**src/rtl/pcie_recv_pkg.sv**
```systemverilog
// Shared constants, state encoding and status decode for the pcie_recv receive path.
// Macro PCIE_RECV_DEST_CHECK_EN (used in pcie_recv.sv) enables the destination-bit check.
package pcie_recv_pkg;

  localparam int DATA_W = 6;
  localparam logic [1:0] UMBRAL_DEF = 2'd3;

  localparam int ERR_D0  = 0;
  localparam int ERR_D1  = 1;
  localparam int ERR_OUT = 2;

  // Bit of each word that identifies its destination port when checking is enabled.
  localparam int DEST_BIT = 4;

  typedef enum logic [2:0] {
    ST_RESET,
    ST_INIT,
    ST_IDLE,
    ST_ACTIVE,
    ST_ERROR
  } state_t;

  // {active, idle, error} flags for a given state.
  function automatic logic [2:0] status_of(state_t s);
    return {s == ST_ACTIVE, s == ST_IDLE, s == ST_ERROR};
  endfunction

endpackage

```
**src/rtl/pcie_recv_if.sv**
```systemverilog
// Link-side push streams, backpressure and consumer pop/data bundle for pcie_recv.
// master = link sender and consumer, slave = the receiver.
interface pcie_recv_if;
  import pcie_recv_pkg::*;

  logic [DATA_W-1:0] data_in0;
  logic              valid_in0;
  logic [DATA_W-1:0] data_in1;
  logic              valid_in1;
  logic              pop;
  logic [DATA_W-1:0] data_out;
  logic              valid_out;
  logic              pausa_D0;
  logic              pausa_D1;

  modport master (
    output data_in0, valid_in0, data_in1, valid_in1, pop,
    input  data_out, valid_out, pausa_D0, pausa_D1
  );

  modport slave (
    input  data_in0, valid_in0, data_in1, valid_in1, pop,
    output data_out, valid_out, pausa_D0, pausa_D1
  );

endinterface

```
**src/rtl/pcie_recv_rx_fifo.sv**
```systemverilog
// Synchronous FIFO with count/full/empty; push on full is accepted when a pop happens the same cycle.
// DEPTH must be a power of two so the pointers wrap naturally.
module rx_fifo #(
  parameter int DEPTH = 4,
  parameter int W     = 6
) (
  input  logic                         clk,
  input  logic                         reset_L,
  input  logic                         push,
  input  logic                         pop,
  input  logic [W-1:0]                 din,
  output logic [W-1:0]                 dout,
  output logic [$clog2(DEPTH+1)-1:0]   count,
  output logic                         full,
  output logic                         empty
);

  localparam int CW = $clog2(DEPTH + 1);
  localparam int AW = $clog2(DEPTH);

  logic [W-1:0]  mem [DEPTH];
  logic [AW-1:0] wr_ptr;
  logic [AW-1:0] rd_ptr;
  logic          do_push;
  logic          do_pop;

  assign full    = (count == CW'(DEPTH));
  assign empty   = (count == '0);
  assign do_pop  = pop && !empty;
  assign do_push = push && (!full || do_pop);
  assign dout    = mem[rd_ptr];

  always_ff @(posedge clk) begin
    if (do_push) mem[wr_ptr] <= din;
  end

  always_ff @(posedge clk or negedge reset_L) begin
    if (!reset_L) begin
      wr_ptr <= '0;
      rd_ptr <= '0;
      count  <= '0;
    end else begin
      if (do_push) wr_ptr <= wr_ptr + AW'(1);
      if (do_pop)  rd_ptr <= rd_ptr + AW'(1);
      count <= count + CW'(do_push) - CW'(do_pop);
    end
  end

endmodule

```
**src/rtl/pcie_recv.sv**
```systemverilog
// Receive path: two input FIFOs with threshold pause, round-robin merge into an output FIFO, control FSM.
// Define PCIE_RECV_DEST_CHECK_EN to drop words whose destination bit does not match their port.
module pcie_recv #(
  parameter int DATA_W    = pcie_recv_pkg::DATA_W,
  parameter int IN_DEPTH  = 4,
  parameter int OUT_DEPTH = 8
) (
  input  logic          clk,
  input  logic          reset_L,
  input  logic          init,
  input  logic [1:0]    umbral_D0,
  input  logic [1:0]    umbral_D1,
  pcie_recv_if.slave    bus,
  output logic          active_out,
  output logic          idle_out,
  output logic          error_out,
  output logic [2:0]    error_full
);
  import pcie_recv_pkg::*;

  localparam int ICW = $clog2(IN_DEPTH + 1);
  localparam int OCW = $clog2(OUT_DEPTH + 1);

  state_t             state;
  logic [1:0]         umb0, umb1, umb0_nxt, umb1_nxt;
  logic               last_d1;
  logic [DATA_W-1:0]  head0, head1, out_head, xfer_data;
  logic [ICW-1:0]     cnt0, cnt1, nxt_cnt0, nxt_cnt1;
  logic [OCW-1:0]     cnt_o;
  logic               full0, full1, full_o, empty0, empty1, empty_o;
  logic               in_err, out_pop, out_space, grant0, grant1, xfer;
  logic               bad0, bad1, req0, req1, acc0, acc1, ovf0, ovf1, dest_err;
  logic               any_ne;

`ifdef PCIE_RECV_DEST_CHECK_EN
  assign bad0 = bus.data_in0[DEST_BIT] != 1'b0;
  assign bad1 = bus.data_in1[DEST_BIT] != 1'b1;
`else
  assign bad0 = 1'b0;
  assign bad1 = 1'b0;
`endif

  assign in_err    = (state == ST_ERROR);
  assign out_pop   = bus.pop && !empty_o;
  assign out_space = !full_o || out_pop;

  // When both inputs have data, the port not granted last time wins.
  assign grant0    = out_space && !empty0 && (empty1 || last_d1);
  assign grant1    = out_space && !empty1 && (empty0 || !last_d1);
  assign xfer      = grant0 || grant1;
  assign xfer_data = grant0 ? head0 : head1;

  assign req0     = bus.valid_in0 && !in_err && !bad0;
  assign req1     = bus.valid_in1 && !in_err && !bad1;
  assign acc0     = req0 && (!full0 || grant0);
  assign acc1     = req1 && (!full1 || grant1);
  assign ovf0     = req0 && full0 && !grant0;
  assign ovf1     = req1 && full1 && !grant1;
  assign dest_err = !in_err && ((bus.valid_in0 && bad0) || (bus.valid_in1 && bad1));

  assign nxt_cnt0 = cnt0 + ICW'(acc0) - ICW'(grant0);
  assign nxt_cnt1 = cnt1 + ICW'(acc1) - ICW'(grant1);
  assign umb0_nxt = (state == ST_INIT) ? umbral_D0 : umb0;
  assign umb1_nxt = (state == ST_INIT) ? umbral_D1 : umb1;
  assign any_ne   = !empty0 || !empty1 || (cnt_o != '0);

  rx_fifo #(.DEPTH(IN_DEPTH), .W(DATA_W)) u_fifo_d0 (
    .clk(clk), .reset_L(reset_L), .push(acc0), .pop(grant0), .din(bus.data_in0),
    .dout(head0), .count(cnt0), .full(full0), .empty(empty0)
  );

  rx_fifo #(.DEPTH(IN_DEPTH), .W(DATA_W)) u_fifo_d1 (
    .clk(clk), .reset_L(reset_L), .push(acc1), .pop(grant1), .din(bus.data_in1),
    .dout(head1), .count(cnt1), .full(full1), .empty(empty1)
  );

  rx_fifo #(.DEPTH(OUT_DEPTH), .W(DATA_W)) u_fifo_out (
    .clk(clk), .reset_L(reset_L), .push(xfer), .pop(bus.pop), .din(xfer_data),
    .dout(out_head), .count(cnt_o), .full(full_o), .empty(empty_o)
  );

  always_ff @(posedge clk or negedge reset_L) begin
    if (!reset_L) begin
      umb0          <= UMBRAL_DEF;
      umb1          <= UMBRAL_DEF;
      last_d1       <= 1'b1;
      bus.pausa_D0  <= 1'b0;
      bus.pausa_D1  <= 1'b0;
      bus.data_out  <= '0;
      bus.valid_out <= 1'b0;
      error_full    <= '0;
    end else begin
      umb0          <= umb0_nxt;
      umb1          <= umb1_nxt;
      if (grant0)      last_d1 <= 1'b0;
      else if (grant1) last_d1 <= 1'b1;
      bus.pausa_D0  <= nxt_cnt0 >= ICW'(umb0_nxt);
      bus.pausa_D1  <= nxt_cnt1 >= ICW'(umb1_nxt);
      if (out_pop) bus.data_out <= out_head;
      bus.valid_out <= out_pop;
      error_full[ERR_D0]  <= error_full[ERR_D0]  | ovf0;
      error_full[ERR_D1]  <= error_full[ERR_D1]  | ovf1;
      error_full[ERR_OUT] <= error_full[ERR_OUT] | dest_err;
    end
  end

  // state  | meaning
  // RESET  | first cycle after reset release
  // INIT   | thresholds track the umbral inputs
  // IDLE   | all FIFOs empty
  // ACTIVE | at least one FIFO holds data
  // ERROR  | overflow or bad destination seen; left only through reset
  always_ff @(posedge clk or negedge reset_L) begin
    if (!reset_L) begin
      state                               <= ST_RESET;
      {active_out, idle_out, error_out}   <= 3'b000;
    end else begin
      case (state)
        ST_RESET: begin
          state                             <= ST_INIT;
          {active_out, idle_out, error_out} <= status_of(ST_INIT);
        end
        ST_ERROR: begin
          state                             <= ST_ERROR;
          {active_out, idle_out, error_out} <= status_of(ST_ERROR);
        end
        default: begin
          if (ovf0 || ovf1 || dest_err) begin
            state                             <= ST_ERROR;
            {active_out, idle_out, error_out} <= status_of(ST_ERROR);
          end else if (init) begin
            state                             <= ST_INIT;
            {active_out, idle_out, error_out} <= status_of(ST_INIT);
          end else if (state != ST_INIT && any_ne) begin
            state                             <= ST_ACTIVE;
            {active_out, idle_out, error_out} <= status_of(ST_ACTIVE);
          end else begin
            state                             <= ST_IDLE;
            {active_out, idle_out, error_out} <= status_of(ST_IDLE);
          end
        end
      endcase
    end
  end

endmodule

```
**src/flat_wrapper.sv**
```systemverilog
// flat-port wrapper written by rule: the top's interface ports become plain ports
module pcie_recv_flat import pcie_recv_pkg::*;
#(
  parameter int DATA_W    = pcie_recv_pkg::DATA_W,
  parameter int IN_DEPTH  = 4,
  parameter int OUT_DEPTH = 8
)
  (clk, reset_L, init, umbral_D0, umbral_D1, active_out, idle_out, error_out, error_full, bus_data_in0, bus_valid_in0, bus_data_in1, bus_valid_in1, bus_pop, bus_data_out, bus_valid_out, bus_pausa_D0, bus_pausa_D1);
  pcie_recv_if bus_i ();
  input  logic clk;
  input  logic reset_L;
  input  logic init;
  input  logic [1:0] umbral_D0;
  input  logic [1:0] umbral_D1;
  output logic active_out;
  output logic idle_out;
  output logic error_out;
  output logic [2:0] error_full;
  input wire logic [$bits(bus_i.data_in0)-1:0] bus_data_in0;
  input wire logic [$bits(bus_i.valid_in0)-1:0] bus_valid_in0;
  input wire logic [$bits(bus_i.data_in1)-1:0] bus_data_in1;
  input wire logic [$bits(bus_i.valid_in1)-1:0] bus_valid_in1;
  input wire logic [$bits(bus_i.pop)-1:0] bus_pop;
  output wire logic [$bits(bus_i.data_out)-1:0] bus_data_out;
  output wire logic [$bits(bus_i.valid_out)-1:0] bus_valid_out;
  output wire logic [$bits(bus_i.pausa_D0)-1:0] bus_pausa_D0;
  output wire logic [$bits(bus_i.pausa_D1)-1:0] bus_pausa_D1;
  assign bus_i.data_in0 = bus_data_in0;
  assign bus_i.valid_in0 = bus_valid_in0;
  assign bus_i.data_in1 = bus_data_in1;
  assign bus_i.valid_in1 = bus_valid_in1;
  assign bus_i.pop = bus_pop;
  assign bus_data_out = bus_i.data_out;
  assign bus_valid_out = bus_i.valid_out;
  assign bus_pausa_D0 = bus_i.pausa_D0;
  assign bus_pausa_D1 = bus_i.pausa_D1;
  pcie_recv #(.DATA_W(DATA_W), .IN_DEPTH(IN_DEPTH), .OUT_DEPTH(OUT_DEPTH)) u_core (.clk(clk), .reset_L(reset_L), .init(init), .umbral_D0(umbral_D0), .umbral_D1(umbral_D1), .bus(bus_i), .active_out(active_out), .idle_out(idle_out), .error_out(error_out), .error_full(error_full));
endmodule
```
**config.mk**
```make
export PLATFORM = asap7
export DESIGN_NAME = pcie_recv_flat
export DESIGN_NICKNAME = d
export VERILOG_FILES = /design/src/rtl/pcie_recv_pkg.sv /design/src/rtl/pcie_recv_if.sv /design/src/rtl/pcie_recv_rx_fifo.sv /design/src/rtl/pcie_recv.sv /design/src/flat_wrapper.sv
export SDC_FILE = /design/constraint.sdc
export NUM_CORES = 1
export LEC_CHECK = 0
export ABC_AREA = 1
export ABC_CLOCK_PERIOD_IN_PS = 990
export BUFFER_PORTS_ARGS = -buffer_cell BUFx2_ASAP7_75t_R
export CORE_MARGIN = 2.5
export CORE_UTILIZATION = 30
export CORNER = TC
export CTS_BUF_LIST = BUFx8_ASAP7_75t_R
export CTS_CLUSTER_SIZE = 28
export DETAILED_ROUTE_END_ITERATION = 8
export MAX_ROUTING_LAYER = M5
export PLACE_DENSITY_LB_ADDON = 0.1
export RECOVER_POWER = 25
export SETUP_SLACK_MARGIN = 10.0
export SLEW_MARGIN = 20
export SYNTH_ARGS = -nofsm -noshare
export SYNTH_HDL_FRONTEND = slang
export SYNTH_SLANG_ARGS = --single-unit
```
**constraint.sdc**
```tcl
# times in ps, capacitances in fF
create_clock -name clk -period 990 [get_ports clk]
set_clock_uncertainty 20 [all_clocks]
set_input_delay 198 -clock clk [delete_from_list [all_inputs] [get_ports clk]]
set_output_delay 198 -clock clk [all_outputs]
set_load 1 [all_outputs]
```
### Yosys cells after proc, flatten, opt, wreduce, memory -nomap -nowiden

Memories as Yosys holds them, arrays and structs flattened. A register that Yosys moved wholly into a read port is not among the register bits.
Index checks and enable logic that the tools add are counted.

| storage, ports and cells | value |
|---|---|
| memories kept | 3 |
| logic and storage cells | 122 |
| memory bits (writable) | 96 |
| output and inout port bits | 15 |
| register bits after elaboration | 40 |

| operators by class | value |
|---|---|
| reduce and logical (&&, ||, !) cells | 48 |
| equality and inequality tests | 6 |
| add/sub/neg operators | 16 |
| magnitude comparators | 2 |
| bitwise operators | 2 |
| multiplexer cells | 25 |

Memory list:

| memory | words | width | rd ports | clocked after memory_dff | write ports | RTL line | RTL |
|---|---|---|---|---|---|---|---|
| u_core.u_fifo_out.mem | 8 | 6 | 1 | 1 | 1 | pcie_recv_rx_fifo.sv:21 | `logic [W-1:0] mem [DEPTH];` |
| u_core.u_fifo_d0.mem | 4 | 6 | 1 | 0 | 1 | pcie_recv_rx_fifo.sv:21 |  |
| u_core.u_fifo_d1.mem | 4 | 6 | 1 | 0 | 1 | pcie_recv_rx_fifo.sv:21 |  |

Operator list:

| operator | number |
|---|---|
| $logic_and A1 B1 Y1 | 19 |
| $mux W1 | 18 |
| $add A3 B1 Y3 | 4 |
| $sub A3 B1 Y3 | 4 |
| $logic_not A1 Y1 | 11 |
| $logic_or A1 B1 Y1 | 11 |
| $eq A3 B3 Y1 const B | 3 |
| $logic_not A3 Y1 | 3 |
| $add A2 B1 Y2 const B | 4 |
| $add A3 B1 Y3 const B | 2 |
| $ge A3 B2 Y1 | 2 |
| $mux W3 | 2 |
| $mux W6 | 1 |
| $pmux W3 S2 | 1 |
| $add A4 B1 Y4 | 1 |
| $eq A4 B4 Y1 const B | 1 |
| $logic_not A4 Y1 | 1 |
| $mux W2 | 2 |
| $reduce_bool A4 Y1 | 1 |
| $sub A4 B1 Y4 | 1 |
| $eq A3 B1 Y1 const B | 1 |
| $ne A3 B1 Y1 const B | 1 |
| $or A1 B1 Y1 | 2 |
| $pmux W1 S2 | 1 |
| other kinds (2) | 2 |

### Logic depth before layout (Yosys ltp)

Gate-level depths: netlist of the first run.

| depth | value |
|---|---|
| depth after elaboration | 11 |
| mapped depth | 13 |
| depth with buffers taken out | 12 |

### Cells and area by module

Synthesis of the first run repeated with hierarchy kept, for this count alone.

| second synthesis, totals | value |
|---|---|
| cell total of the unflattened synthesis | 873 |
| area, all modules | 114.161 um2 |

By module, submodules not included:

| module | cells each | times used | seq. area each (um2) | area each (um2) |
|---|---|---|---|---|
| rx_fifo at u_core.u_fifo_d0 ... | 189 | 2 | 9.652 | 24.888 |
| rx_fifo at u_core.u_fifo_out | 326 | 1 | 17.788 | 43.594 |
| pcie_recv | 169 | 1 | 7.961 | 20.791 |

### Worst setup path before layout of the first run

Ideal clock, no wire load.

| timing | value |
|---|---|
| path type | input -> register |
| from | input port bus_pop |
| to | register u_core.bus.pausa_D0 (netlist name) |
| path slack | 468.1 ps |
| cell stages on the path | 12 |
| data arrival time | 478.2 ps |
| setup time | 23.8 ps |
| cells stage by stage | NOR2x1 INVx1 OAI21x1 NOR2x2 NAND2x1 INVx1 OAI21x1 INVx1 FAx1 INVx1 NOR2x1 OAI21x1 |

| between the ends | value |
|---|---|
| longest elaborated chain between the ends | 9 |

RTL lines:

| item | RTL line | RTL |
|---|---|---|
| start: declaration | flat_wrapper.sv:23 | `input wire logic [$bits(bus_i.pop)-1:0] bus_pop;` |
| $logic_and A1 B1 Y1 (*) | pcie_recv.sv:44 | `assign out_pop = bus.pop && !empty_o;` |
| $logic_or A1 B1 Y1 (*) | pcie_recv.sv:45 | `assign out_space = !full_o \|\| out_pop;` |
| $logic_and A1 B1 Y1 (*) (2 in series) | pcie_recv.sv:48 | `assign grant0 = out_space && !empty0 && (empty1 \|\| last_d1);` |
| $logic_or A1 B1 Y1 | pcie_recv.sv:55 | `assign acc0 = req0 && (!full0 \|\| grant0);` |
| $logic_and A1 B1 Y1 | pcie_recv.sv:55 |  |
| $add A3 B1 Y3 | pcie_recv.sv:61 | `assign nxt_cnt0 = cnt0 + ICW'(acc0) - ICW'(grant0);` |
| $sub A3 B1 Y3 (*) | pcie_recv.sv:61 |  |
| $ge A3 B2 Y1 (*) | pcie_recv.sv:97 | `bus.pausa_D0 <= nxt_cnt0 >= ICW'(umb0_nxt);` |

Mark *: on every way between the ends. The rest lies on a longest branch, timed or not.
A chain may end at the register's enable or synchronous reset.

### Final worst setup path of the first run

| timing | value |
|---|---|
| from | input port bus_pop |
| to | register u_core.bus.pausa_D0 (netlist name) |

| between the ends | value |
|---|---|
| longest elaborated chain between the ends | 9 |

RTL lines:

| item | RTL line |
|---|---|
| $logic_and A1 B1 Y1 (*) | pcie_recv.sv:44 |
| $logic_or A1 B1 Y1 (*) | pcie_recv.sv:45 |
| $logic_and A1 B1 Y1 (*) (2 in series) | pcie_recv.sv:48 |
| $logic_or A1 B1 Y1 | pcie_recv.sv:55 |
| $logic_and A1 B1 Y1 | pcie_recv.sv:55 |
| $add A3 B1 Y3 | pcie_recv.sv:61 |
| $sub A3 B1 Y3 (*) | pcie_recv.sv:61 |
| $ge A3 B2 Y1 (*) | pcie_recv.sv:97 |

Marks and branches as above.

==> results summary, run 1 <==
The run finished with clean final reports. The global-route wire length before repair is roughly 3300 um. The average wire per standard cell came out at 2.11 um. The number of primary I/O pins came out at 37.

The via count of the first global-routing pass came out at 6017. The critical-path maximum fanout came out at 10. Counting cells, the worst reg-to-reg path comes to 11. The number of library cell types mapped by synthesis is 36.

The number of vias after detailed routing is 6263. The ratio of cells with drive above 1 in the final layout is between 20% and 30%. The worst-case hold path end point is u_core.error_full[0]$_DFF_PN0_. The analysis attributes to net switching a power of ~0.45 mW. For this design, the CTS-stage hold fixing added 0 buffers. The synthesis warning total came out at 1. The share of total power in sequential cells came out at between 30% and 40%. The fraction of power spent switching nets is between 40% and 50%. The path class of the lowest-slack min-delay path is flip-flop to flip-flop.

The number of clock buffers added by TritonCTS is 17. Before CTS, the worst setup slack after placement is ~410 ps. STA classifies the critical path startpoint as a primary input. The final critical-path share of the clock period is 51.4%.

Setup repair after global routing left no endpoint under its margin. In the routed design, unresolved DRC markers number 0. The total routing usage reported by global routing is roughly 6%. The count of endpoints failing hold in the final timing report came out at 0. The die covers approximately 570 um2. The reported max-cap violation count is 0. The detailed-routing wirelength on M2 came out at 943 um. In the routed layout, each cell is associated on average with a via count of ~6.4. In the post-synthesis netlist, the biggest area contributors are DFFHQNx1_ASAP7_75t_R (26%), DFFASRHQNx1_ASAP7_75t_R (16%), AO21x1_ASAP7_75t_R (7.4%), NOR2x1_ASAP7_75t_R (7.4%), AOI21x1_ASAP7_75t_R (7.3%). Internal power comes to slightly above 0.6 mW.

For this design the ratio of total power to cell area is 9390 nW/um2. The share of the core filled with cells came out at 33.1%. STA puts the critical path data arrival time at between 500 and 600 ps. The layout-stage area growth over the synthesis result is 7.35%. For this design, the sink count on the clock tree is roughly 140. The headroom to the max-slew limit came out at roughly a quarter. The worst supply voltage drop on vdd is 1.58 mV. The library cells used most frequently in the layout, excluding fill and tap cells, are INVx1_ASAP7_75t_R (117), DFFHQNx1_ASAP7_75t_R (96), AO21x1_ASAP7_75t_R (90). CTS placed an instance of BUFx8_ASAP7_75t_R at the clock tree root. For this design the static power due to leakage is 78.4 nW. After clock tree synthesis, the clock-pin slew on the worst setup and hold paths is about 16 ps. STA classifies the critical path endpoint as a flip-flop.

The final net count is between 800 and 900. The largest net degree at the start of global routing came out at 46. Data on the critical path is required at its endpoint by ~1000 ps.

The start-to-end type of the worst setup path is primary input to flip-flop. Leaving out fill and tap cells, the most frequent cell in the layout is INVx1_ASAP7_75t_R. The count of mapped cells out of synthesis came out at ~800. The total of flip-flops plus latches after synthesis is 141.

In this run the critical register-to-register path is captured at u_core.bus.pausa_D0$_DFF_PN0_. The worst-margin pin slew came out at roughly 250 ps. At the later pin of the worst-skew pair, clock insertion delay measures ~65 ps. The total length of routed wires came out at ~2100 um. The post-CTS setup buffer count is 0. After global routing the overflow that remains totals 0. The flop-to-flop setup slack came out at around 540 ps.

The time the final worst path needs with I/O delays and setup is 509 ps. Routability-driven placement finished with a final weighted congestion of just under 0.6. The clock tree synthesis step divided the H-tree into 4 levels.

In this run, post-CTS repair resized a total of 0 instances. The max-slew violation count came out at 0. The M3 wirelength from detailed routing is 998 um. The number of antenna diodes in the final layout is 0.

The start of the worst register-to-register path is u_core.u_fifo_out.count[1]$_DFF_PN0_. TritonCTS built the clock tree. The number of buffers inserted by port buffering is 35. The maximum clock rate came out at approximately 2.0 GHz. The placed wire-length estimate after detailed placement is roughly 1500 um.

The synthesized area divided by synthesized cell count came out at around 0.14 um2. The largest total area in the synthesized netlist belongs to DFFHQNx1_ASAP7_75t_R. The post-synthesis sequential area ratio came out at between 40% and 50%. Once the floorplan was initialized, standard cells occupied between 30% and 40% of the core. The die outline height is ~24 um. Counting instances, the worst hold path has a depth of 1.

The total setup violations reported at the end of the flow is 0. Detailed routing placed a total of approximately 90 um of wire on M4. The combinational share of power came out at roughly half. The number of routed nets with antenna violations is 0.

The worst setup margin is 481 ps. The core region is 343 um2. The post-synthesis cell area came out at 106 um2. The placement row count came out at 68. In this run the most critical hold path is launched from u_core.error_full[0]$_DFF_PN0_. The share of power burned in the clock network is roughly an eighth. The buffer levels on the longest clock path came out at 2. The number of iterations in the first detailed-routing pass is 3.

In the final timing run, aggregate negative setup slack is 0 ps. The share of the synthesized area in the top cell type is 26.5%. The detailed router finished its first iteration with roughly 120 violations.

From left edge to right edge, the die measures roughly 24 um.
-- state kept, by name (all words and copies together) (netlist names), 2 cells and up --
signal / cells
u_core.u_fifo_d1.rd_ptr: 2
u_core.u_fifo_out.rd_ptr: 3
u_core.error_full: 2
u_core.u_fifo_d0.wr_ptr: 2
u_core.state: 2
u_core.bus.data_out: 6
u_core.u_fifo_out.mem: 48
u_core.u_fifo_out.count: 4
u_core.u_fifo_d1.mem: 24
u_core.u_fifo_d1.wr_ptr: 2
u_core.u_fifo_out.wr_ptr: 3
u_core.u_fifo_d1.count: 3
u_core.u_fifo_d0.mem: 24
u_core.u_fifo_d0.rd_ptr: 2
u_core.umb0: 2
u_core.u_fifo_d0.count: 3
u_core.umb1: 2
-- worst max-delay path: stages --
cell                 delay (ps)
BUFx2_ASAP7_75t_R            18
NOR2x1_ASAP7_75t_R           15
INVx1_ASAP7_75t_R            21
OAI21x1_ASAP7_75t_R          27
NOR2x2_ASAP7_75t_R           32
NAND2x1_ASAP7_75t_R          35
INVx1_ASAP7_75t_R            17
OAI21x1_ASAP7_75t_R          21
INVx1_ASAP7_75t_R            18
FAx1_ASAP7_75t_R             66
INVx1_ASAP7_75t_R            27
NOR2x1_ASAP7_75t_R           19
OAI21x1_ASAP7_75t_R          15
-- Yosys cell counts, drive strengths merged --
cell type and instances:
BUF 40, XOR2 19, OAI21 44, TIEHI 1
NAND2 46, NOR3 1, AND3 22, NAND3 5
FA 3, AND2 17, NOR2 94, AOI21 66
OAI22 6, DFFASRHQN 45, XNOR2 3, AO21 98
INV 120, OR3 10, AOI22 1, AO32 6
OA21 33, DFFHQN 96, TIELO 1
-- layer usage --
layer	GRT usage, %	up-vias	share of wire [%]
M1	-	2557	-
M2	10.7	3530	45
M3	9.04	143	48
M4	1.51	33	4.4
M5	1.24	0	2.1
M6	-	0	0
M7	-	-	0
-- how the worst max path moves through the flow --
stage | startpoint | to | slack [ps]
after floorplan | bus_pop | u_core.bus.pausa_D0$_DFF_PN0_ | 468
after global placement | bus_pop | u_core.bus.pausa_D0$_DFF_PN0_ | 424
after detailed placement | bus_pop | u_core.bus.pausa_D0$_DFF_PN0_ | 410
after CTS | bus_pop | u_core.bus.pausa_D0$_DFF_PN0_ | 484
after global routing | bus_pop | u_core.bus.pausa_D0$_DFF_PN0_ | 465
final | bus_pop | u_core.bus.pausa_D0$_DFF_PN0_ | 481
-- power by group through the flow --
stage               Sequential, mW  Clock (mW)  Combinational, mW
floorplan                    0.378           0              0.522
global placement             0.402           0              0.537
detailed placement           0.403           0              0.542
CTS                          0.397       0.140              0.544
global route                 0.402       0.146              0.569
finish                       0.395       0.137              0.535
-- cells by family (layout without fill, tap and decap cells) --
logic type | Yosys count | count (layout) | synth area share, %
buffers and inverters | 160 | 188 | 9.68
other | 2 | 46 | 0.0827
AOI/OAI and AO/OA | 254 | 254 | 25.2
adders and majority gates | 3 | 3 | 0.579
xor gates and xnor gates | 22 | 22 | 3.34
and+or+nand+nor | 195 | 195 | 18.6
DFF | 141 | 141 | 42.6
-- metrics by stage --
| stage | power, mW | hold WS (ps) | instance area, um2 | cells |
|---|---|---|---|---|
| 6_report | 1.07 | 35.5 | 114 | 985 |
| 2_1_floorplan | 0.900 | 33.8 | 108 | 821 |
| 3_3_place_gp | 0.940 | 36.8 | 109 | 953 |
| 5_1_grt | 1.12 | 37.5 | 114 | 985 |
| 4_1_cts | 1.08 | 36.2 | 114 | 985 |
| 3_5_place_dp | 0.945 | 36.5 | 109 | 953 |
-- layout make-up --
cell class | instances | area (um2)
fillers | 1617 | 230
tie cells | 46 | 2.01
inverters | 120 | 5.39
flip-flops and latches | 141 | 45.1
clock inverters | 13 | 0.948
repair buffers | 36 | 2.64
clock buffers | 19 | 3.32
well taps | 136 | 3.97
multi-input cells | 474 | 50.2
Note: power is estimated with default switching activity, not from simulation.
==> inputs of run 2 (changes only) <==
--- a/config.mk
+++ b/config.mk
@@ -5,8 +5,8 @@
 export SDC_FILE = /design/constraint.sdc
 export NUM_CORES = 1
 export LEC_CHECK = 0
-export ABC_AREA = 1
-export ABC_CLOCK_PERIOD_IN_PS = 990
+export ABC_AREA = 0
+export ABC_CLOCK_PERIOD_IN_PS = 534
 export BUFFER_PORTS_ARGS = -buffer_cell BUFx2_ASAP7_75t_R
 export CORE_MARGIN = 2.5
 export CORE_UTILIZATION = 30
==> constraint.sdc (replaced) <==
# times in ps, capacitances in fF
create_clock -name clk -period 534 [get_ports clk]
set_clock_uncertainty 20 [all_clocks]
set_input_delay 106.8 -clock clk [delete_from_list [all_inputs] [get_ports clk]]
set_output_delay 106.8 -clock clk [all_outputs]
set_load 1 [all_outputs]
==> run 2 against run 1 <==
Compared with the run above: global-route usage is 0.091 points lower; clock-buffer cell count is 2 higher; power is 82% higher; core utilization is 0.83 points higher; synthesized cell count is 4.2% lower; hold slack better by 0.55 ps; sequential power is 84% higher; critical endpoint is now u_core.u_fifo_out.count[2]$_DFF_PN0_; highest routed layer unchanged.
==> results summary, run 2 <==
In this run, synthesis produced a sequential element count of roughly 140. The worst-margin pin slew is 216 ps. By area the synthesized netlist is led by DFFHQNx1_ASAP7_75t_R (28%), DFFASRHQNx1_ASAP7_75t_R (17%), AOI21x1_ASAP7_75t_R (6.4%), AND2x2_ASAP7_75t_R (6.0%), AO21x1_ASAP7_75t_R (5.2%).

Counting instances in the post-synthesis netlist gives the leading cell types as DFFHQNx1_ASAP7_75t_R (96), INVx1_ASAP7_75t_R (91), AND2x2_ASAP7_75t_R (69). The post-place instance area came out at ~110 um2. The top cell types in the final layout, fill and taps aside, are DFFHQNx1_ASAP7_75t_R (96), INVx1_ASAP7_75t_R (92), AND2x2_ASAP7_75t_R (69).

The synthesized area divided by synthesized cell count is between 0.1 and 0.15 um2. Relative to the synthesized area, the layout overhead comes to 9.73%. The worst supply voltage drop on vdd is about 3.6 mV. Clock-pin slew was measured on the worst setup and hold paths at roughly 17 ps.

The number of buffers inserted by port buffering is 35. The count of endpoints failing hold in the final timing report came to 0. The origin of the worst setup path is u_core.u_fifo_out.count[0]$_DFF_PN0_. The net count of the finished layout is around 830. The total length of routed wires is roughly 2000 um. Synthesis produced a netlist whose cell count is 744.

In this run the vertical extent of the chip is roughly 23 um. The largest family of logic cells by synthesized area is compound AO/OA/AOI/OAI gates. Clock tree synthesis selected as its root buffer the cell BUFx8_ASAP7_75t_R. Setup repair after global routing left no endpoint under its margin. The leakage power of the design is approximately 79 nW. The remaining design rule violation count is 0.

The starting utilization of the core area is between 30% and 40%. The number of vias per cell after detailed routing is around 6.5. The largest registers in the layout are u_core.u_fifo_out.mem: 48 flops, u_core.u_fifo_d0.mem: 24 flops, u_core.u_fifo_d1.mem: 24 flops. The number of library cell types mapped by synthesis is 37.

DFFHQNx1_ASAP7_75t_R is the most common cell in the netlist. The synthesized netlist devotes between 20% and 30% of its cell area to simple gates. The power per standard cell area came out at roughly 18000 nW/um2.

The worst pin sits at a relative slew slack of between 30% and 40%. The via count of the first global-routing pass came to 5888. The count of cells resized by post-cts repair came out at 0. The post-synthesis sequential area ratio is 44.9%. The time the final worst path needs with I/O delays and setup came out at ~440 ps. The run finished with clean final reports. Leaving out fill and tap cells, the most frequent cell in the layout is DFFHQNx1_ASAP7_75t_R.

The global-route wire length before repair came out at ~3100 um. The clock insertion delay at the later pin of the skew report is 64 ps. In this run, post-CTS hold repair placed 0 buffers.

The largest net degree at the start of global routing came out at 52. The post-synthesis share of cell area spent on xor and xnor gates came out at under 10%. Following the worst setup path forward leads to its endpoint at u_core.u_fifo_out.count[2]$_DFF_PN0_.

The violation count after the first detailed-routing iteration is 149. Counting flops with an async set or reset pin after synthesis yields a share of 31.9%. The buffer levels on the longest clock path is 2. The critical-path maximum fanout is 13. The setup path with the least slack is of type flip-flop to flip-flop.

After detailed routing, the average wire length per cell comes to about 2.1 um. The worst path required time came out at roughly 570 ps. The type of element launching the critical path is a flip-flop. TritonCTS built the clock tree. The number of iterations in the first detailed-routing pass is 3.

The final RePlAce weighted congestion came out at between 0.5 and 0.6. The final critical path takes up 82.6% of the cycle. The max-slew violation count came to 0. In the final layout, the share of cells above drive strength 1 is between 30% and 40%. The synthesized netlist occupies a cell area of 100 um2.

The leading register cell type out of synthesis is DFFHQNx1_ASAP7_75t_R. In this run the critical register-to-register path is launched from u_core.u_fifo_out.count[0]$_DFF_PN0_. For this run, the number of Yosys warnings is 1. The final instance area came out at about 110 um2. The total setup violations reported at the end of the flow came out at 0. The H-tree depth is 4.

The worst hold path belongs to the class flip-flop to flip-flop. In this run the count of I/O pins placed on the die edge is 37. The die outline area came out at 542 um2. The number of vias after detailed routing came out at 6188. The flip-flop count of the largest register, all copies and words added is 48. The post-CTS setup buffer count came out at 0.

Clock tree synthesis inserted a total of 17 buffers. The width of the chip came out at ~23 um. The endpoint arrival time on the critical path is 478 ps. Once detail routing completed, the nets flagged for antenna violations numbered 0. The worst setup path is captured at a flip-flop. Summed over all instances, the cell type with the most area after synthesis is DFFHQNx1_ASAP7_75t_R.

The share of the synthesized area in compound gates (AO/OA/AOI/OAI) is between 20 and 25%. Static timing analysis puts the maximum clock frequency at between 2 and 2.5 GHz. Across all hold checks on the routed design, the worst slack comes to 36.1 ps.

Summed over all failing endpoints, the final setup total negative slack is 0 ps. The final antenna diode count came out at 0. More flip-flops sit in one register than any other, and that register is u_core.u_fifo_out.mem. The area of the core came out at about 320 um2. Summed over its instances, the top area cell type makes up 27.9% of the synthesized netlist area. The number of cells on the worst reg-to-reg path is 9. The placement row count is 66. Global routing finished with a remaining overflow of 0. The sink count of the clock tree came out at approximately 140.

The flop-to-flop setup slack came out at 93 ps. The placed wire-length estimate after detailed placement came out at 1440 um. Of the total synthesized cell area, the portion taken by full adders, half adders and majority gates is less than 1%. The reported max-cap violation count came out at 0. The total routing usage reported by global routing came out at just under 6%.

In this run the critical register-to-register path is captured at u_core.u_fifo_out.count[2]$_DFF_PN0_.
[run 2: cell types whose count changed after synthesis, moves of 23 or more]
cell / change
AND2x2_ASAP7_75t_R: +52
AO21x1_ASAP7_75t_R: -30
INVx1_ASAP7_75t_R: -23
NOR2x1_ASAP7_75t_R: -34
OA211x2_ASAP7_75t_R: +44
OAI21x1_ASAP7_75t_R: -40
[run 2: per-stage QoR]
step / setup slack, ps / util [%] / power (mW) / cells
after floorplan: 98.8 / - / 1.61 / 788
after global placement: 102 / 32.6 / 1.69 / 920
after detailed placement: 97.3 / 32.6 / 1.70 / 920
after CTS: 93.3 / 33.9 / 1.96 / 952
after global routing: 72.5 / 33.9 / 2.02 / 952
final: 92.8 / 33.9 / 1.94 / 952
[run 2: kinds of logic (layout without fill, tap and decap cells)]
| logic type | count (synthesis) | in the layout |
|---|---|---|
| AND/OR/NAND/NOR | 239 | 239 |
| flip-flops | 141 | 141 |
| AO/OA/AOI/OAI | 209 | 209 |
| XOR/XNOR | 21 | 21 |
| adder cells (fa/ha/maj) | 3 | 3 |
| buffers and inverters | 129 | 161 |
| other | 2 | 46 |
[run 2: how the worst min path moves through the flow]
stage	from	depth (start not counted)	to
4_1_cts	u_core.error_full[1]$_DFF_PN0_	1	u_core.error_full[1]$_DFF_PN0_
2_1_floorplan	u_core.error_full[0]$_DFF_PN0_	1	u_core.error_full[0]$_DFF_PN0_
5_1_grt	u_core.error_full[1]$_DFF_PN0_	1	u_core.error_full[1]$_DFF_PN0_
3_5_place_dp	u_core.error_full[1]$_DFF_PN0_	1	u_core.error_full[1]$_DFF_PN0_
3_3_place_gp	u_core.error_full[1]$_DFF_PN0_	1	u_core.error_full[1]$_DFF_PN0_
6_report	u_core.error_full[0]$_DFF_PN0_	1	u_core.error_full[0]$_DFF_PN0_
[run 2: area by class of cell]
cell class	instances	area, um2
clock buffer	21	3.67
clock inverter	11	0.816
fill	1570	214
inverter	91	3.98
multi-input combinational	472	47.8
sequential	141	45.1
tap	132	3.85
tie	46	2.01
timing repair buffer	38	2.80
[run 2: critical path, stage by stage (launching register included)]
cell	delay, ps
DFFASRHQNx1_ASAP7_75t_R	69
AND3x1_ASAP7_75t_R	58
NAND2x1_ASAP7_75t_R	28
NAND2x1_ASAP7_75t_R	61
NOR2x1_ASAP7_75t_R	47
AOI21x1_ASAP7_75t_R	28
OR2x2_ASAP7_75t_R	28
FAx1_ASAP7_75t_R	21
XOR2x2_ASAP7_75t_R	39
XNOR2x2_ASAP7_75t_R	34
[run 2: power breakdown]
group | total [mW] | internal (mW) | leakage (nW) | switching (mW)
clock network | 0.262 | 0.140 | 5.88 | 0.122
registers | 0.726 | 0.588 | 30.1 | 0.138
logic | 0.951 | 0.473 | 43.3 | 0.478
total | 1.94 | 1.20 | 79.4 | 0.738
[run 2: metal layers]
layer	GRT usage [%]	part of all wire (%)	routed length, um	vias up
M7	-	0	0	-
M6	-	0	0	0
M5	1.24	1.9	38	0
M4	1.78	6.3	123	32
M3	8.47	46	909	209
M2	10.7	45	894	3430
M1	-	-	-	2517
==> inputs of run 3 (changes only) <==
--- a/config.mk
+++ b/config.mk
@@ -6,7 +6,7 @@
 export NUM_CORES = 1
 export LEC_CHECK = 0
 export ABC_AREA = 0
-export ABC_CLOCK_PERIOD_IN_PS = 534
+export ABC_CLOCK_PERIOD_IN_PS = 400
 export BUFFER_PORTS_ARGS = -buffer_cell BUFx2_ASAP7_75t_R
 export CORE_MARGIN = 2.5
 export CORE_UTILIZATION = 30
==> constraint.sdc (replaced) <==
# times in ps, capacitances in fF
create_clock -name clk -period 400 [get_ports clk]
set_clock_uncertainty 20 [all_clocks]
set_input_delay 80 -clock clk [delete_from_list [all_inputs] [get_ports clk]]
set_output_delay 80 -clock clk [all_outputs]
set_load 1 [all_outputs]
==> run 3 against run 2 <==
Compared with the run above: critical path depth rose by 1; combinational power up 46%; design area grew 2.5%; critical endpoint is now u_core.bus.pausa_D1$_DFF_PN0_.
==> results summary, run 3 (synthesis results as in run 2) <==
The count of cells resized by post-cts repair is 0. The post-CTS setup buffer count came out at 0. The placement row count came out at 66.

STA puts the critical path data arrival time at slightly above 400 ps. The maximum clock rate came out at 2.66 GHz. Global routing used 5.99% of the available tracks across all layers. The clock tree synthesis step divided the H-tree into 4 levels.

The count of endpoints failing hold in the final timing report came out at 0. The remaining design rule violation count came out at 0. The number of inserted filler cells in the final layout came out at approximately 1500.

The violation count after the first detailed-routing iteration is approximately 140. After global routing, the most crowded layer is M2. The number of routed nets with antenna violations came out at 0.

The reported max-cap violation count came out at 0. The final net count came out at 864. Pin placement for this block handled 37 I/O pins.

The final route contains 6296 vias. The type of element launching the critical path is a flip-flop. Setup repair after global routing left no endpoint under its margin. The sort of element at the end of the critical path is a flip-flop. Clock latency on the worst-skew pair, taken at its later pin, is roughly 66 ps.

The number of iterations in the first detailed-routing pass is 4. The starting utilization of the core area is 30.9%. The layout-stage area growth over the synthesis result is 12.5%. The flip-flop count of the largest register, all copies and words added came out at 48. The global-route M4 utilization came out at 1.46%. In the layout the commonest cells are DFFHQNx1_ASAP7_75t_R (96), INVx1_ASAP7_75t_R (93), AND2x2_ASAP7_75t_R (69).

In the final layout, the share of cells above drive strength 1 is approximately a third. Counting the buffers created by CTS gives 17. The number of buffers inserted by port buffering came out at 35. The clock-pin slew on the worst setup and hold paths is 16 ps. The worst-margin pin slew is 159 ps.

The first global-routing pass estimated between 3000 and 4000 um of wire. The register area came out at between 40 and 50 um2. The total setup violations reported at the end of the flow came out at 0. The worst pin sits at a relative slew slack of 50.2%.

The critical-path maximum fanout is 6. TritonCTS built the clock tree. The worst path required time is between 400 and 500 ps. The critical path's largest stage delay is 62 ps. Summed over all layers, the routed wires come to between 1500 and 2000 um. For this run, global-route usage on M3 was measured as under 10%. The die outline height is 23.3 um. The clock period could shrink to about 380 ps. The total grt overflow came out at 0. u_core.u_fifo_out.mem holds more flip-flops than any other register. The final instance area is 113 um2. Leaving out fill and tap cells, the most frequent cell in the layout is DFFHQNx1_ASAP7_75t_R.

VDD sags by at most slightly above 6 mV. Entering global routing, the biggest net connects between 50 and 60 pins. The number of vias per cell after detailed routing came out at ~6.4. The worst setup path is of the flip-flop to flip-flop kind.

The critical path goes through AND3x1, BUFx3, AO221x2, NAND2x1, AOI21x1, FAx1, XNOR2x2, XNOR2x2, OR4x1, AND3x2. The area taken by multi-input logic gates came out at 47.9 um2. The cell family contributing the most delay on the critical path is simple AND/OR/NAND/NOR gates.

The tightest min-delay check is of the primary input to flip-flop type. The via count of the first global-routing pass came to approximately 6000. The final critical path takes up a little over nine tenths of the cycle. The largest registers in the layout are u_core.u_fifo_out.mem: 48 flops, u_core.u_fifo_d0.mem: 24 flops, u_core.u_fifo_d1.mem: 24 flops.

The width of the chip came out at between 20 and 25 um. The area of the core is ~320 um2. The M2 layer usage reported by global route is 11.0%. In this run the clock root is driven by a BUFx8_ASAP7_75t_R. For this design the ratio of total power to cell area is 23600 nW/um2.

The run finished with clean final reports. The placed wire-length estimate after detailed placement is 1460 um. The final antenna diode count came out at 0. The tree built by TritonCTS fans out to around 140 sinks. The final RePlAce weighted congestion is 0.561. The leakage power of the design is 83.1 nW. The number of hold buffers added after cts is 0.

The buffer levels on the longest clock path came out at 2. The post-place instance area came out at about 110 um2. The critical path's slowest cell is DFFASRHQNx1_ASAP7_75t_R. The floorplan step defined a die boundary enclosing about 540 um2.

The share of the core filled with cells is between 30% and 40%. The most numerous cell type found on the critical path is XNOR2x2_ASAP7_75t_R. After detailed routing, the average wire length per cell comes to just over 2 um. The max-slew violation count came out at 0. The sum of buffers and inverters on the critical path is 1.
run 3: cell count changes in the layout (fill, tap and decap cells not counted), moves of 3 or more:
cell | before | now
BUFx3_ASAP7_75t_R | 2 | 30
INVx5_ASAP7_75t_R | 2 | 5
BUFx8_ASAP7_75t_R | 21 | 18
INVx2_ASAP7_75t_R | 3 | 0
run 3: per-stage QoR:
stage / setup WS, ps / cells / power, mW / TNS, ps / hold WS, ps
after CTS: 12.4 / 981 / 2.69 / 0 / 15.3
after global placement: 13.5 / 949 / 2.34 / 0 / 36.3
after detailed placement: 9.47 / 949 / 2.35 / 0 / 37.2
after global routing: 10.7 / 984 / 2.78 / 0 / 15.6
after floorplan: -6.69 / 788 / 2.15 / -6.69 / 33.3
final: 23.5 / 984 / 2.67 / 0 / 19.4
run 3: layout make-up:
| cell class | instances | area share (%) |
|---|---|---|
| multi-input combinational | 472 | 42.4 |
| sequential | 141 | 39.9 |
| timing repair buffer | 70 | 5.04 |
| inverter | 91 | 3.53 |
| tap | 132 | 3.41 |
| clock buffer | 18 | 2.79 |
| tie | 46 | 1.78 |
| clock inverter | 14 | 1.06 |
run 3: path summary, 6_finish.rpt:
kind | endpoint | depth (start not counted) | from | slack [ps]
max | u_core.bus.pausa_D1$_DFF_PN0_ | 10 | u_core.u_fifo_out.count[1]$_DFF_PN0_ | 23
min | u_core.state[0]$_DFF_PN0_ | 3 | init | 19
max reg2reg | u_core.bus.pausa_D1$_DFF_PN0_ | 10 | u_core.u_fifo_out.count[1]$_DFF_PN0_ | 23
min reg2reg | u_core.error_full[0]$_DFF_PN0_ | 1 | u_core.error_full[0]$_DFF_PN0_ | 36
max in group asynchronous | u_core.u_fifo_d0.wr_ptr[1]$_DFFE_PN0P_ | 2 | reset_L | 234
min in group asynchronous | u_core.idle_out$_DFF_PN0_ | 1 | reset_L | 23
run 3: power breakdown:
group          internal (mW)  leakage, nW  switching [mW]
registers              0.784         30.1           0.150
logic                  0.702         47.3           0.688
clock network          0.169         5.68           0.173
run 3: per-layer routing:
layer / vias to the layer above / share of wire [%] / routed length (um)
M7: - / 0 / 0
M6: 0 / 0 / 0
M5: 0 / 2.1 / 41
M4: 35 / 5.3 / 105
M3: 194 / 47 / 928
M2: 3486 / 46 / 912
M1: 2581 / - / -
run 3: worst register-to-register path, delay by kind of cell (launching register included):
kind	cells	stage delay [ps]
adders and majority gates	1	28
xor gates and xnor gates	2	73
AOI/OAI and AO/OA	2	57
and+or+nand+nor	4	90
DFF	1	62
buffers and inverters	1	29
